$ cat src/rtl/regfile_pkg.sv
// Shared types and constants for the register-file write-port arbiter.
// Both the arbiter and its MC write FIFO import this package.
package regfile_pkg;

   localparam int DATA_W     = 32;
   localparam int REG_ADDR_W = 5;
   localparam int NUM_REGS   = 32;

   // r0 is hard-wired to zero in the register file; writes to it are dropped.
   localparam logic [REG_ADDR_W-1:0] REG_ZERO = '0;

   // One queued multi-cycle-unit write.
   typedef struct packed {
      logic [REG_ADDR_W-1:0] addr;
      logic [DATA_W-1:0]     data;
   } mc_req_t;

   // Who owns the write port in the current cycle.
   typedef enum logic [1:0] {
      GRANT_IDLE = 2'd0,
      GRANT_WB   = 2'd1,
      GRANT_MC   = 2'd2
   } grant_e;

   // Starvation guard: normal running, or asking the pipeline for a bubble.
   typedef enum logic {
      ST_RUN   = 1'b0,
      ST_STALL = 1'b1
   } starve_state_e;

   // Decode a register address into a one-hot register mask.
   function automatic logic [NUM_REGS-1:0] reg_onehot(input logic [REG_ADDR_W-1:0] addr);
      logic [NUM_REGS-1:0] mask;
      mask       = '0;
      mask[addr] = 1'b1;
      return mask;
   endfunction

endpackage

$ cat src/rtl/mc_wr_fifo.sv
// Synchronous FIFO for multi-cycle-unit register writes.
// Besides the head entry it exposes the occupancy and the destination
// address / validity of every slot, so the arbiter can build the
// pending-write vector without a second copy of the queue.
module mc_wr_fifo
   import regfile_pkg::*;
#(
   parameter int DEPTH = 4
) (
   input  logic                                clk,
   input  logic                                rst,
   input  logic                                push,
   input  mc_req_t                             push_req,
   input  logic                                pop,
   output mc_req_t                             head,
   output logic [$clog2(DEPTH):0]              count,
   output logic                                empty,
   output logic [DEPTH-1:0][REG_ADDR_W-1:0]    entry_addr,
   output logic [DEPTH-1:0]                    entry_valid
);

   localparam int              PTR_W      = $clog2(DEPTH);
   localparam logic [PTR_W:0]  FULL_COUNT = (PTR_W + 1)'(DEPTH);
   localparam logic [PTR_W:0]  CNT_ONE    = (PTR_W + 1)'(1);
   localparam logic [PTR_W-1:0] PTR_ONE   = PTR_W'(1);

   mc_req_t          mem [DEPTH];
   logic [PTR_W-1:0] wr_ptr;
   logic [PTR_W-1:0] rd_ptr;
   logic [PTR_W:0]   count_q;
   logic             full;
   logic             do_push;
   logic             do_pop;

   assign full    = (count_q == FULL_COUNT);
   assign empty   = (count_q == '0);
   assign do_push = push && !full;
   assign do_pop  = pop && !empty;
   assign count   = count_q;
   assign head    = mem[rd_ptr];

   // Pointer and occupancy bookkeeping; pointers wrap naturally at DEPTH.
   // NOTE: sequential state is assigned with <= so every register samples
   // the pre-edge values of its neighbours, independent of statement order.
   always_ff @(posedge clk) begin
      if (rst) begin
         wr_ptr  <= '0;
         rd_ptr  <= '0;
         count_q <= '0;
      end else begin
         if (do_push) wr_ptr <= wr_ptr + PTR_ONE;
         if (do_pop)  rd_ptr <= rd_ptr + PTR_ONE;
         unique case ({do_push, do_pop})
            2'b10:   count_q <= count_q + CNT_ONE;
            2'b01:   count_q <= count_q - CNT_ONE;
            default: count_q <= count_q;
         endcase
      end
   end

   // Entry storage.
   // NOTE: the payload array is deliberately not reset; a slot is only
   // meaningful while covered by count, so clearing it would buy nothing.
   always_ff @(posedge clk) begin
      if (do_push) mem[wr_ptr] <= push_req;
   end

   // A slot is live when its distance from the read pointer is below count.
   // NOTE: every output of this block gets a default first, so no path
   // through it leaves a value unassigned and no latch is inferred.
   always_comb begin
      entry_addr  = '0;
      entry_valid = '0;
      for (int i = 0; i < DEPTH; i++) begin
         entry_addr[i]  = mem[i].addr;
         entry_valid[i] = ({1'b0, PTR_W'(i) - rd_ptr} < count_q);
      end
   end

endmodule

$ cat src/rtl/regfile_wr_arbiter.sv
// Register-file write-port arbiter.
// The writeback stage owns the port whenever it asks; multi-cycle-unit
// writes wait in a small FIFO and drain in idle slots. If the FIFO is
// held off for too long the arbiter asks the pipeline for one bubble.
module regfile_wr_arbiter
   import regfile_pkg::*;
#(
   parameter int DEPTH      = 4,
   parameter int STARVE_MAX = 8
) (
   input  logic                  clk,
   input  logic                  rst,
   input  logic                  wb_wr,
   input  logic [REG_ADDR_W-1:0] wb_addr,
   input  logic [DATA_W-1:0]     wb_data,
   input  logic                  mc_valid,
   output logic                  mc_ready,
   input  logic [REG_ADDR_W-1:0] mc_addr,
   input  logic [DATA_W-1:0]     mc_data,
   output logic                  rf_wr,
   output logic [REG_ADDR_W-1:0] rf_addr_wr,
   output logic [DATA_W-1:0]     rf_din,
   output logic [NUM_REGS-1:0]   pend_busy,
   output logic                  stall_req,
   output logic                  proto_err
);

   localparam int                   CNT_W        = $clog2(DEPTH) + 1;
   localparam logic [CNT_W-1:0]     FULL_COUNT   = CNT_W'(DEPTH);
   localparam int                   STARVE_W     = $clog2(STARVE_MAX + 1);
   localparam logic [STARVE_W-1:0]  STARVE_LIMIT = STARVE_W'(STARVE_MAX);
   localparam logic [STARVE_W-1:0]  STARVE_ONE   = STARVE_W'(1);

   mc_req_t                          push_req;
   mc_req_t                          head;
   logic [CNT_W-1:0]                 fifo_count;
   logic                             fifo_empty;
   logic [DEPTH-1:0][REG_ADDR_W-1:0] entry_addr;
   logic [DEPTH-1:0]                 entry_valid;
   logic                             push;
   logic                             pop;
   grant_e                           grant;
   logic                             out_is_mc;
   starve_state_e                    state_q;
   starve_state_e                    state_d;
   logic [STARVE_W-1:0]              starve_q;
   logic [STARVE_W-1:0]              starve_d;

   // Acceptance depends on occupancy only: a full FIFO refuses even when
   // it is being popped in the same cycle.
   assign mc_ready      = (fifo_count != FULL_COUNT);
   assign push          = mc_valid && mc_ready;
   assign push_req.addr = mc_addr;
   assign push_req.data = mc_data;
   assign pop           = (grant == GRANT_MC);

   mc_wr_fifo #(
      .DEPTH (DEPTH)
   ) u_fifo (
      .clk         (clk),
      .rst         (rst),
      .push        (push),
      .push_req    (push_req),
      .pop         (pop),
      .head        (head),
      .count       (fifo_count),
      .empty       (fifo_empty),
      .entry_addr  (entry_addr),
      .entry_valid (entry_valid)
   );

   // Fixed priority: WB, then the FIFO head, else the port stays idle.
   always_comb begin
      grant = GRANT_IDLE;
      if (wb_wr)            grant = GRANT_WB;
      else if (!fifo_empty) grant = GRANT_MC;
   end

   // Output stage driving the register file; writes to r0 are suppressed
   // here, though an MC entry aimed at r0 has still been popped.
   always_ff @(posedge clk) begin
      if (rst) begin
         rf_wr      <= 1'b0;
         rf_addr_wr <= '0;
         rf_din     <= '0;
         out_is_mc  <= 1'b0;
      end else begin
         unique case (grant)
            GRANT_WB: begin
               rf_wr      <= (wb_addr != REG_ZERO);
               rf_addr_wr <= wb_addr;
               rf_din     <= wb_data;
               out_is_mc  <= 1'b0;
            end
            GRANT_MC: begin
               rf_wr      <= (head.addr != REG_ZERO);
               rf_addr_wr <= head.addr;
               rf_din     <= head.data;
               out_is_mc  <= 1'b1;
            end
            default: begin
               rf_wr      <= 1'b0;
               out_is_mc  <= 1'b0;
            end
         endcase
      end
   end

   // Starvation guard state register.
   always_ff @(posedge clk) begin
      if (rst) begin
         state_q  <= ST_RUN;
         starve_q <= '0;
      end else begin
         state_q  <= state_d;
         starve_q <= starve_d;
      end
   end

   // Count consecutive denied cycles (saturating); raise the bubble request
   // in the same edge the count reaches the limit, drop it after a pop.
   always_comb begin
      state_d  = state_q;
      starve_d = starve_q;
      if (pop || fifo_empty)
         starve_d = '0;
      else if (wb_wr && (starve_q != STARVE_LIMIT))
         starve_d = starve_q + STARVE_ONE;
      unique case (state_q)
         ST_RUN:   if (starve_d == STARVE_LIMIT) state_d = ST_STALL;
         ST_STALL: if (pop)                      state_d = ST_RUN;
         default:                                state_d = ST_RUN;
      endcase
   end

   assign stall_req = (state_q == ST_STALL);

   // Sticky flag: the pipeline issued a WB write while asked to hold off.
   always_ff @(posedge clk) begin
      if (rst)                    proto_err <= 1'b0;
      else if (wb_wr && stall_req) proto_err <= 1'b1;
   end

   // Registers with an MC write still in flight (queued or in the output
   // stage); r0 is never reported since it cannot be written.
   always_comb begin
      pend_busy = '0;
      for (int i = 0; i < DEPTH; i++) begin
         if (entry_valid[i]) pend_busy |= reg_onehot(entry_addr[i]);
      end
      if (out_is_mc && rf_wr) pend_busy |= reg_onehot(rf_addr_wr);
      pend_busy[REG_ZERO] = 1'b0;
   end

endmodule

$ cat config.mk
export PLATFORM = asap7
export DESIGN_NAME = regfile_wr_arbiter
export DESIGN_NICKNAME = d
export VERILOG_FILES = /design/src/rtl/regfile_pkg.sv /design/src/rtl/mc_wr_fifo.sv /design/src/rtl/regfile_wr_arbiter.sv
export SDC_FILE = /design/constraint.sdc
export NUM_CORES = 1
export LEC_CHECK = 0
export ABC_AREA = 1
export BUFFER_PORTS_ARGS = -buffer_cell BUFx2_ASAP7_75t_R
export CAP_MARGIN = 20
export CORE_AREA = 0.5 0.5 17.8 18
export CORNER = TC
export CTS_BUF_LIST = BUFx8_ASAP7_75t_R
export CTS_CLUSTER_SIZE = 14
export DETAILED_ROUTE_END_ITERATION = 10
export DIE_AREA = 0 0 18.3 18.5
export PLACE_DENSITY = 0.77
export SLEW_MARGIN = 20
export SYNTH_ARGS = -nofsm -noshare
export SYNTH_HDL_FRONTEND = slang
export SYNTH_SLANG_ARGS = --single-unit
export TNS_END_PERCENT = 1
$ cat constraint.sdc
# times in ps, capacitances in fF
create_clock -name clk -period 659 [get_ports clk]
set_input_delay 32.95 -clock clk [delete_from_list [all_inputs] [get_ports clk]]
set_output_delay 32.95 -clock clk [all_outputs]
set_load 0.5 [all_outputs]
After elaboration in Yosys (flattened, before gate mapping)

Memory sizes are Yosys's and may differ from the RTL's. A register that Yosys moved wholly into a read port is not among the register bits.
Cells that the tools add are included.

Bits of input ports: 78
Word-level logic and storage cells: 97
Flip-flop bits (word level): 52
Memories kept: 1
Memory bits (writable): 148
Output and inout bits: 73

Reductions and logical operators: 19
Equal/unequal tests: 8
Mux-type cells: 31
Order comparisons: 14
Add/subtract/negate cells: 9
Bitwise operators: 5

Memory list:

| name       | words | bits a word | rd ports | clocked after memory_dff | write ports | RTL line         | RTL |
|---|---|---|---|---|---|---|---|
| u_fifo.mem | 4     | 37          | 5        | 1                        | 1           | mc_wr_fifo.sv:27 | `mc_req_t mem [DEPTH];` |

Operator list:

| operator            | number |
|---|---|
| $mux 32             | 5 |
| $or 32x32->32       | 4 |
| $pmux 32 s2         | 1 |
| $lt 5x6->1 const B  | 5 |
| $demux 1 s5         | 5 |
| $ge 5x1->1 const B  | 5 |
| $lt 2x3->1          | 4 |
| $logic_and 1x1->1   | 11 |
| $mux 1              | 10 |
| $pmux 5 s2          | 1 |
| $reduce_bool 5->1   | 2 |
| $mux 2              | 4 |
| $mux 4              | 2 |
| $pmux 3 s2          | 1 |
| $add 2x1->2 const B | 2 |
| $add 4x1->4 const B | 1 |
| $eq 2x1->1 const B  | 2 |
| $eq 2x2->1 const B  | 2 |
| $eq 4x4->1 const B  | 1 |
| $ne 4x4->1 const B  | 1 |
| $pmux 1 s2          | 2 |
| $reduce_bool 2->1   | 2 |
| $sub 1x2->2 const A | 2 |
| $sub 2x2->2 const A | 2 |
| other kinds (8)     | 9 |

Depth between registers and ports, before layout

Gate-level depths: netlist (run 1).
An unclocked memory read counts as a cell.

Depth after elaboration: 14
Mapped depth: 10
Gate-level depth less buffers: 8

Cells and area by module

From an unflattened synthesis (run 1), not the netlist that was laid out.

Cell total of the unflattened synthesis: 1,430
Area total of the unflattened synthesis: 169.347 um^2

Modules (own cells, without submodules):

| module             | area each (um^2) | sequential area each (um^2) | cells an instance | instances |
|---|---|---|---|---|
| mc_wr_fifo         | 103.897          | 45.781                      | 808               | 1 |
| regfile_wr_arbiter | 65.450           | 13.122                      | 622               | 1 |

Worst setup path after synthesis (run 1)

OpenSTA, ideal clock, no wires.

Path type: reg-to-output
From: register u_fifo.count_q[1], in the netlist u_fifo.count[1]
To: output port pend_busy[18]
Cell stages (with the launch flop): 9
Path buffers: 0
Setup slack: 364.3 ps
Required time: 626.0 ps
Data arrival time: 261.7 ps
Cell sequence: DFFHQNx1 -> INVx1 -> NAND2x1 -> NOR2x1 -> OAI21x1 -> INVx2 -> AND2x2 -> AOI21x1 -> NAND2x1

Cells in the longest elaborated chain, start to end: 10
Elaborated cells on any way between the ends: 13
Those cells by class: 4 x order compare; 5 x mux; 4 x bitwise

Ends and longest elaborated chain:

| element                  | RTL line                  | RTL |
|---|---|---|
| start: declaration       | mc_wr_fifo.sv:30          | `logic [PTR_W:0] count_q;` |
| start signal: assignment | mc_wr_fifo.sv:54          | `2'b10: count_q <= count_q + CNT_ONE;` |
| start signal: assignment | mc_wr_fifo.sv:55          | `2'b01: count_q <= count_q - CNT_ONE;` |
| start signal: assignment | mc_wr_fifo.sv:56          | `default: count_q <= count_q;` |
| $lt 2x3->1               | mc_wr_fifo.sv:76          | `entry_valid[i] = ({1'b0, PTR_W'(i) - rd_ptr} < count_q);` |
| $mux 32                  | regfile_wr_arbiter.sv:149 | `if (entry_valid[i]) pend_busy \|= reg_onehot(entry_addr[i]);` |
| $or 32x32->32            | regfile_wr_arbiter.sv:149 |  |
| $mux 32                  | regfile_wr_arbiter.sv:149 |  |
| $or 32x32->32            | regfile_wr_arbiter.sv:149 |  |
| $mux 32                  | regfile_wr_arbiter.sv:149 |  |
| $or 32x32->32            | regfile_wr_arbiter.sv:149 |  |
| $mux 32 *                | regfile_wr_arbiter.sv:149 |  |
| $or 32x32->32            | regfile_wr_arbiter.sv:151 | `if (out_is_mc && rf_wr) pend_busy \|= reg_onehot(rf_addr_wr);` |
| $mux 32 *                | regfile_wr_arbiter.sv:151 |  |
| end: declaration         | regfile_wr_arbiter.sv:23  | `output logic [NUM_REGS-1:0] pend_busy,` |

Mark *: on every way between the ends. The rest lies on a longest branch, timed or not.

Final worst setup path (run 1)

From: register u_fifo.count_q[1], in the netlist u_fifo.count[1]
To: output port pend_busy[17]

Same word-level chain as after synthesis.

==> out/qor.csv, run 1 <==
metric,value,unit
status,completed,
synthMostInstantiatedCell,AO21x1_ASAP7_75t_R,
synth_area,161.2,um^2
timing.setup.tns,0,ps
synthArstFlopShare,0,%
clkSlewWorstSetupHoldPaths,15,ps
timing.final.max_slew_violations,0,
worst_path_bufs_invs,3,
num-nets-final,1595,
cts.htree.levels,1,
detailedPlacementHpwl,2.330,mm
placed_area,169.0,um^2
crit_chain,INVx1 -> NAND2x1 -> NOR2x1 -> OAI21x1 -> INVx2 -> AND2x2 -> AOI21x1 -> NAND2x1 -> BUFx2,
grt_use_m4,2.793,%
fp-row-count,64,
post-route-cell-area,185.0,um^2
grt_pass1_wl,5.460,mm
routabilityCongestion,0.6035,
wl,3.456,mm
dominantRegCellSynth,DFFHQNx1_ASAP7_75t_R,
die_h,18.50,um
worstReg2RegStart,u_fifo.count[0],
worst_hold_path_type,in2reg,
critical_path.max_fanout,8,
floorplan.die.width,18.30,um
detailroute.wirelength.m4,388,um
endpoint_kind,output pin,
r2r_slack,232,ps
grt_max_degree,75,
post-synth-top-area-cell,DFFHQNx1_ASAP7_75t_R,
cts.sinks,202,
share_of_final_layout_standard_cells_stronger_than_drive_strength_1,30.66,%
grt-ovfl-total,0,
relSlewSlack,32.14,%
insertion_delay,82,ps
transition_time_at_the_pin_with_the_least_slew_margin,217.2,ps
synth.distinct_cells,32,
hold_violations,0,
n_antenna_cell,0,
core_area,297.7,um^2
hold_slack,4.111,ps
clk_path_buf_depth,3,
report.final.setup_viol,0,
final.fill_count,1608,
grt_pass1_vias,11110,
dieArea,338.6,um^2
critical-path-top-delay-family,buffers and inverters,
yosys-top-cells-count,"AO21x1_ASAP7_75t_R (209), DFFHQNx1_ASAP7_75t_R (202), NOR2x1_ASAP7_75t_R (192)",
timing.reg2reg.worst_path_depth,8,
gr-usage-m3,23.94,%
timing.max_cap.violations,0,
detailroute.via_count,12240,
powerDensity,8264,mW/mm^2
drc,0,
clock-skew-final,5.501,ps
crit_path_max_incr_delay,68,ps
hold_start,wb_data[25],
viasPerCell,7.353,
tritoncts.num_buffers,25,
slowest_stage,DFFHQNx1_ASAP7_75t_R,
m2Wirelength,1.393,mm
remaining_antenna_violation_count_after_routing,0,
routed_wire_length_per_instance,2.077,um
m2_usage,30.84,%
worst_ir_drop_vdd,2.624,mV
timing.hold.worst_endpoint,rf_din[25],
utilization,62.15,%
worstHoldPathCells,5,
m3RoutedLength,1.587,mm
crit_arrival,403,ps
max_freq,2295,MHz
postSynthNetCount,1365,
cpMostUsedCell,NAND2x1_ASAP7_75t_R,
grt_setup_unrepaired,false,
timing.critical_path.from_type,register,
syn_avg_cell_area,0.1253,um^2
p_leak,0.1573,uW
clock-root-buffer,BUFx8_ASAP7_75t_R,
syn_to_final_growth,14.74,%
layout_min_cycle_time,435.7,ps
port_buffers,149,
number_of_warning_messages_in_the_yosys_log,1,
initial_core_utilization,54.16,%
seq_area_frac_synth,36.53,%
global_route.usage.total,12.26,%
synth_top_area_share,36.53,%
ys_seq_elements,202,
detailed_routing_iterations_pass_1,4,
layer_carrying_the_most_global_route_usage,M2,
tritoncts_clock_tree,done,
critPathRequiredTime,626,ps
boundaryPins,151,
reg2reg_to,rf_din[27],
min_period_over_period,66.11,%
worstSetupPathType,reg2out,
synth_cells,1287,
synth_area_leaders,"DFFHQNx1_ASAP7_75t_R (37%), AO21x1_ASAP7_75t_R (11%), NOR2x1_ASAP7_75t_R (10%)",
drtIter0Drc,195,
cell type report:
type	instances	area [um^2]	area share (%)
flip-flops and latches	202	58.92	31.85
well taps	128	3.732	2.018
inverters	88	3.951	2.136
clock inverters	15	1.064	0.5753
clock buffers	31	5.424	2.932
repair buffers	286	21.13	11.42
tie cells	1	0.04374	0.02364
multi-input cells	913	90.73	49.05
state kept, by name, summed over array words and instances, names as in the netlist, named ones only:
signal / flops
out_is_mc: 1
proto_err: 1
rf_addr_wr: 5
rf_din: 32
rf_wr: 1
stall_req: 1
starve_q: 4
u_fifo.count: 3
u_fifo.mem: 148
u_fifo.rd_ptr: 2
u_fifo.wr_ptr: 2
power by group:
| group | switching (uW) | internal [uW] |
|---|---|---|
| registers | 95.0 | 549 |
| logic | 321 | 269 |
| clock network | 130 | 164 |
logic make-up after synthesis:
| kind of cell | Yosys count | synth area share (%) |
|---|---|---|
| and+or+nand+nor | 428 | 24.15 |
| buffers and inverters | 171 | 7.162 |
| DFF | 202 | 36.53 |
| other | 1 | 0.02713 |
| xor gates and xnor gates | 3 | 0.2984 |
| AOI/OAI and AO/OA | 482 | 31.83 |
metal layers:
| layer | vias to the layer above | share of wire [%] |
|---|---|---|
| M1 | 4820 | - |
| M5 | 0 | 2.5 |
| M2 | 6500 | 40 |
| M7 | - | 0 |
| M4 | 115 | 11 |
| M6 | 0 | 0 |
| M3 | 801 | 46 |
worst max-delay path by stage:
stage,start,cells past startpoint,slack (ps),to
floorplan,u_fifo.count[1],8,364,pend_busy[18]
global placement,wb_wr,7,211,rf_addr_wr[4]
detailed placement,wb_wr,7,209,rf_addr_wr[4]
CTS,u_fifo.count[1],9,224,pend_busy[17]
global route,u_fifo.count[1],9,210,pend_busy[2]
finish,u_fifo.count[1],9,223,pend_busy[17]
tightest hold or removal path, stage by stage:
cell                 delay, ps
BUFx2_ASAP7_75t_R           15
BUFx2_ASAP7_75t_R           17
INVx1_ASAP7_75t_R            7
AO21x1_ASAP7_75t_R          18
OAI22x1_ASAP7_75t_R          8
timing repair:
action | CTS | global route
gates resized for setup | 0 | 0
hold buffers | 130 | 0
setup buffers | 0 | 0
endpoints found under the hold margin | 188 | 0
per-stage QoR:
step | cells | power (uW) | setup WS [ps]
after floorplan | 1287 | 1147 | 364.3
after global placement | 1488 | 1221 | 210.8
after detailed placement | 1488 | 1226 | 208.7
after CTS | 1664 | 1528 | 224.5
after global routing | 1664 | 1577 | 209.9
final | 1664 | 1529 | 223.3
layout by cell type (no fill, tap or decap), types with 4 or more instances in the layout:
master / instances
AND2x2_ASAP7_75t_R: 47
AO21x2_ASAP7_75t_R: 48
OR3x1_ASAP7_75t_R: 10
AOI21x1_ASAP7_75t_R: 54
OAI22x1_ASAP7_75t_R: 22
DFFHQNx1_ASAP7_75t_R: 201
AO21x1_ASAP7_75t_R: 209
NAND2x1_ASAP7_75t_R: 101
BUFx3_ASAP7_75t_R: 4
BUFx2_ASAP7_75t_R: 279
AOI22x1_ASAP7_75t_R: 39
OA21x2_ASAP7_75t_R: 38
AOI211x1_ASAP7_75t_R: 5
AO22x1_ASAP7_75t_R: 20
NAND3x1_ASAP7_75t_R: 12
NOR2x1_ASAP7_75t_R: 192
AND3x1_ASAP7_75t_R: 54
INVx2_ASAP7_75t_R: 6
BUFx8_ASAP7_75t_R: 31
OAI21x1_ASAP7_75t_R: 46
INVx1_ASAP7_75t_R: 93
Power figures use the tool's default switching activity.
==> run 2, diff against run 1 <==
==> constraint.sdc (replaced) <==
# times in ps, capacitances in fF
create_clock -name clk -period 440 [get_ports clk]
set_input_delay 22 -clock clk [delete_from_list [all_inputs] [get_ports clk]]
set_output_delay 22 -clock clk [all_outputs]
set_load 0.5 [all_outputs]
==> out/qor.csv, run 2 (same netlist as run 1, synthesis figures left out) <==
metric,value,unit
clkSlewWorstSetupHoldPaths,15,ps
worst_hold_path_type,in2reg,
dieArea,338.6,um^2
critPathRequiredTime,418,ps
timing.critical_path.from_type,register,
timing.setup.tns,0,ps
die_h,18.50,um
placed_cell_count,1493,
grt-ovfl-total,0,
placed_area,169.6,um^2
grt_pass1_vias,11760,
pwr-share-seq,40.7,%
crit_arrival,397,ps
grt_setup_unrepaired,false,
sw_frac_of_total,35.30,%
clock-root-buffer,BUFx8_ASAP7_75t_R,
cts.sinks,202,
endpoint_kind,output pin,
timing.max_cap.violations,0,
drtIter0Drc,182,
grt_pass1_wl,5.707,mm
cts.htree.levels,1,
share_of_final_layout_standard_cells_stronger_than_drive_strength_1,34.75,%
relSlewSlack,33.27,%
detailed_routing_iterations_pass_1,4,
worst_ir_drop_vdd,5.047,mV
p_int,1522,uW
layout_common_cells,"BUFx2_ASAP7_75t_R (368), AO21x1_ASAP7_75t_R (209), DFFHQNx1_ASAP7_75t_R (201), NOR2x1_ASAP7_75t_R (192), NAND2x1_ASAP7_75t_R (101)",
routed_wire_length_per_instance,2.066,um
initial_core_utilization,54.16,%
clock-skew-final,9.761,ps
port_buffers,149,
remaining_antenna_violation_count_after_routing,0,
num-nets-final,1689,
boundaryPins,151,
filler_free_cell_count_of_the_finished_design,1754,
routabilityCongestion,0.6001,
floorplan.die.width,18.30,um
status,completed,
tritoncts_clock_tree,done,
post-route-cell-area,192.0,um^2
relative_contribution_of_the_clock_network_to_total_power,19.5,%
core_area,297.7,um^2
powerDensity,12250,mW/mm^2
post_cts_resized,0,
hold_violations,0,
worstSetupPathType,reg2out,
syn_to_final_growth,19.08,%
final_common_cell,BUFx2_ASAP7_75t_R,
max_flop_register,u_fifo.mem,
clk_path_buf_depth,3,
layout_min_cycle_time,419.1,ps
drc,0,
timing.final.max_slew_violations,0,
min_period_over_period,95.26,%
detailedPlacementHpwl,2.344,mm
p_leak,0.1652,uW
grt_max_degree,79,
largest_register_ff_count,148,
transition_time_at_the_pin_with_the_least_slew_margin,213.5,ps
layout_top_registers,"u_fifo.mem x148, rf_din x32, rf_addr_wr x5",
global_route.usage.total,12.83,%
report.final.setup_viol,0,
fp-row-count,64,
detailroute.via_count,12680,
power_switching,830.5,uW
wl,3.623,mm
critical_path.max_fanout,8,
tritoncts.num_buffers,25,
max_freq,2386,MHz
n_antenna_cell,0,
insertion_delay,86,ps
viasPerCell,7.229,
part_of_the_total_power_dissipated_in_combinational_logic,39.7,%
-- run 2: final timing paths --
check	startpoint	end	slack (ps)	depth (start not counted)
worst max-delay path	u_fifo.count[0]	pend_busy[12]	21	8
worst min-delay path	wb_data[10]	rf_din[10]	3	4
worst max register to register	u_fifo.count[0]	u_fifo.mem[0][18]	70	7
worst min register to register	rf_din[23]	rf_din[23]	52	1
-- run 2: power groups by stage --
stage	clock, uW	sequential (uW)	combinational [uW]
CTS	462	957	926
global placement	0	971	862
detailed placement	0	972	871
global route	481	967	975
finish	460	958	935
floorplan	0	944	774
-- run 2: critical path: stages (launching register included) --
cell                  delay (ps)
DFFHQNx1_ASAP7_75t_R          72
AND2x4_ASAP7_75t_R            38
NAND2x1_ASAP7_75t_R           28
OAI21x1_ASAP7_75t_R           47
INVx2_ASAP7_75t_R             43
AND3x1_ASAP7_75t_R            37
NOR2x1_ASAP7_75t_R            13
NAND2x1_ASAP7_75t_R           14
BUFx2_ASAP7_75t_R             21
-- run 2: per-stage QoR --
| stage | setup slack, ps | hold slack (ps) | power [uW] | utilization, % |
|---|---|---|---|---|
| 2_1_floorplan | 156.3 | 28.49 | 1719 | - |
| 3_3_place_gp | 109.7 | 47.35 | 1833 | 56.97 |
| 3_5_place_dp | 103.2 | 47.76 | 1843 | 56.97 |
| 4_1_cts | 23.21 | 0.005711 | 2345 | 64.35 |
| 5_1_grt | 9.460 | -0.3193 | 2423 | 64.50 |
| 6_report | 20.85 | 2.530 | 2353 | 64.50 |
-- run 2: metal layers --
metal	part of all wire (%)	up-vias	GRT usage, %	routed length (um)
M4	11	112	2.655	391
M5	2.4	0	2.145	87
M7	0	-	0	0
M3	48	843	26.41	1740
M2	39	6720	30.95	1403
M6	0	0	0	0
M1	-	5004	-	-
-- run 2: layout make-up --
cell class | instances | area (um^2)
Inverter | 88 | 3.951
Sequential cell | 202 | 58.92
Timing Repair Buffer | 380 | 28.17
Fill cell | 1538 | 105.7
Multi-Input combinational cell | 913 | 90.73
Tap cell | 128 | 3.732
Clock buffer | 34 | 5.949
Clock inverter | 8 | 0.4957
Tie cell | 1 | 0.04374
-- run 2: timing repair --
item                                   CTS  global route
hold buffers                           213             6
setup buffers                            0             0
endpoints found under the hold margin  191            10
==> run 3, diff against run 2 <==
--- a/config.mk
+++ b/config.mk
@@ -8,12 +8,12 @@
 export ABC_AREA = 1
 export BUFFER_PORTS_ARGS = -buffer_cell BUFx2_ASAP7_75t_R
 export CAP_MARGIN = 20
-export CORE_AREA = 0.5 0.5 17.8 18
+export CORE_AREA = 0.5 0.5 19.8 16.2
 export CORNER = TC
 export CTS_BUF_LIST = BUFx8_ASAP7_75t_R
 export CTS_CLUSTER_SIZE = 14
 export DETAILED_ROUTE_END_ITERATION = 10
-export DIE_AREA = 0 0 18.3 18.5
+export DIE_AREA = 0 0 20.3 16.7
 export PLACE_DENSITY = 0.77
 export SLEW_MARGIN = 20
 export SYNTH_ARGS = -nofsm -noshare
==> constraint.sdc (replaced) <==
# times in ps, capacitances in fF
create_clock -name clk -period 480 [get_ports clk]
set_input_delay 24 -clock clk [delete_from_list [all_inputs] [get_ports clk]]
set_output_delay 24 -clock clk [all_outputs]
set_load 0.5 [all_outputs]
==> out/qor.csv, run 3 (same netlist as run 1, synthesis figures left out) <==
metric,value,unit
status,completed,
detailroute.via_count,12410,
insertion_delay,80,ps
cts_setup_buffers,0,
initial_core_utilization,53.55,%
min_period_over_period,89.25,%
max_flop_register,u_fifo.mem,
crit_arrival,404,ps
post-route-cell-area,186.1,um^2
clock-root-buffer,BUFx8_ASAP7_75t_R,
remaining_antenna_violation_count_after_routing,0,
routabilityCongestion,0.6054,
num-nets-final,1619,
share_of_final_layout_standard_cells_stronger_than_drive_strength_1,31.56,%
tritoncts.num_buffers,24,
timing.final.max_slew_violations,0,
part_of_the_total_power_dissipated_in_combinational_logic,39.2,%
grt_max_degree,79,
worst_hold_path_type,in2reg,
floorplan.die.width,20.30,um
syn_to_final_growth,15.45,%
pwr-share-seq,41.7,%
tritoncts_clock_tree,done,
clock-skew-final,5.145,ps
timing.critical_path.from_type,register,
filler_free_cell_count_of_the_finished_design,1675,
cts.htree.levels,1,
endpoint_kind,output pin,
placed_cell_count,1481,
p_leak,0.1594,uW
final_common_cell,BUFx2_ASAP7_75t_R,
multi_input_combinational_cell_area,90.73,um^2
slowest_stage,DFFHQNx1_ASAP7_75t_R,
worst_path_bufs_invs,3,
layout_common_cells,"BUFx2_ASAP7_75t_R (299), AO21x1_ASAP7_75t_R (209), DFFHQNx1_ASAP7_75t_R (201), NOR2x1_ASAP7_75t_R (192), NAND2x1_ASAP7_75t_R (101)",
powerDensity,11320,mW/mm^2
p_total,2106,uW
boundaryPins,151,
cts.sinks,202,
clkSlewWorstSetupHoldPaths,16,ps
placed_area,169.0,um^2
grt-ovfl-total,0,
grt_setup_unrepaired,false,
die_h,16.70,um
drc,0,
worst_ir_drop_vdd,4.040,mV
timing.max_cap.violations,0,
cp-startpoint,u_fifo.count[1],
grt_pass1_wl,5.636,mm
viasPerCell,7.408,
fp-row-count,58,
post_cts_resized,0,
crit_path_max_incr_delay,68,ps
global_route.usage.total,12.69,%
transition_time_at_the_pin_with_the_least_slew_margin,239.7,ps
critPathRequiredTime,456,ps
layout_min_cycle_time,428.4,ps
n_antenna_cell,0,
sw_frac_of_total,35.53,%
p_int,1358,uW
routed_wire_length_per_instance,2.147,um
report.final.setup_viol,0,
port_buffers,149,
worstSetupPathType,reg2out,
wl,3.597,mm
detailedPlacementHpwl,2.417,mm
largest_register_ff_count,148,
critical-path-top-delay-family,buffers and inverters,
relSlewSlack,25.11,%
critical_path.max_fanout,8,
layout_top_registers,"u_fifo.mem x148, rf_din x32, rf_addr_wr x5",
final.fill_count,1590,
cpMostUsedCell,NAND2x1_ASAP7_75t_R,
drtIter0Drc,271,
core_area,301.0,um^2
crit_chain,INVx1 -> NAND2x1 -> NOR2x1 -> OAI21x1 -> INVx2 -> AND2x2 -> AOI21x1 -> NAND2x1 -> BUFx2,
timing.setup.tns,0,ps
worstReg2RegStart,u_fifo.count[0],
power_switching,748.2,uW
grt_pass1_vias,11180,
hold_violations,0,
hold_start,mc_addr[0],
dieArea,339.0,um^2
layout.area.seq,58.92,um^2
detailed_routing_iterations_pass_1,4,
max_freq,2334,MHz
relative_contribution_of_the_clock_network_to_total_power,19.2,%
clk_path_buf_depth,3,
run 3: changes by cell type in the layout (fill, tap and decap cells not counted):
cell                before  now
INVx3_ASAP7_75t_R        0    1
BUFx8_ASAP7_75t_R       34   32
INVx6_ASAP7_75t_R        2    0
INVx2_ASAP7_75t_R        4    3
INVx1_ASAP7_75t_R       89   95
BUFx2_ASAP7_75t_R      368  299
BUFx3_ASAP7_75t_R        7   10
BUFx6f_ASAP7_75t_R       5    2
run 3: power groups by stage:
stage | clock [uW] | combinational [uW] | sequential [uW]
6_report | 404 | 825 | 878
3_5_place_dp | 0 | 792 | 893
5_1_grt | 424 | 860 | 888
3_3_place_gp | 0 | 786 | 891
2_1_floorplan | 0 | 710 | 866
4_1_cts | 406 | 819 | 877
run 3: metrics by stage:
| stage | hold slack [ps] | util, % | worst slack, ps |
|---|---|---|---|
| detailed placement | 49.47 | 56.15 | 136.2 |
| global route | 0.3269 | 61.83 | 38.96 |
| floorplan | 30.49 | - | 194.3 |
| finish | 3.064 | 61.83 | 51.60 |
| global placement | 49.07 | 56.15 | 141.6 |
| CTS | 0.009791 | 61.78 | 56.54 |
run 3: worst paths after layout:
path                       endpoint  slack, ps  cells past startpoint
setup / recovery       pend_busy[2]         52                      9
hold / removal    u_fifo.mem[3][32]          3                      4
setup reg to reg  u_fifo.mem[1][32]        106                      7
hold reg to reg           rf_din[7]         51                      1
run 3: cell type report:
type                            count  area share [%]
Clock buffer                       32           3.008
Clock inverter                     12          0.2977
Inverter                           88           2.115
Multi-Input combinational cell    913           48.75
Sequential cell                   202           31.65
Tap cell                          116           1.817
Tie cell                            1         0.02350
Timing Repair Buffer              311           12.34
run 3: worst register-to-register path: stages, from the launching register on:
cell and delay, ps:
DFFHQNx1_ASAP7_75t_R 72, AND2x4_ASAP7_75t_R 38, NAND2x2_ASAP7_75t_R 19, NAND2x2_ASAP7_75t_R 22, NOR2x2_ASAP7_75t_R 26, AND2x4_ASAP7_75t_R 70
NOR2x1_ASAP7_75t_R 86, AO21x2_ASAP7_75t_R 32
run 3: metal layers:
layer,vias to the layer above,track usage (%),routed length [um]
M1,4867,-,-
M2,6557,33.19,1451
M3,847,23.01,1560
M4,138,4.031,489
M5,0,2.239,96
M6,0,0,0
M7,-,0,0
run 3: what timing repair did:
action,in CTS,in global routing
setup endpoints to repair,0,0
hold endpoints to repair,192,2
hold buffers,148,2
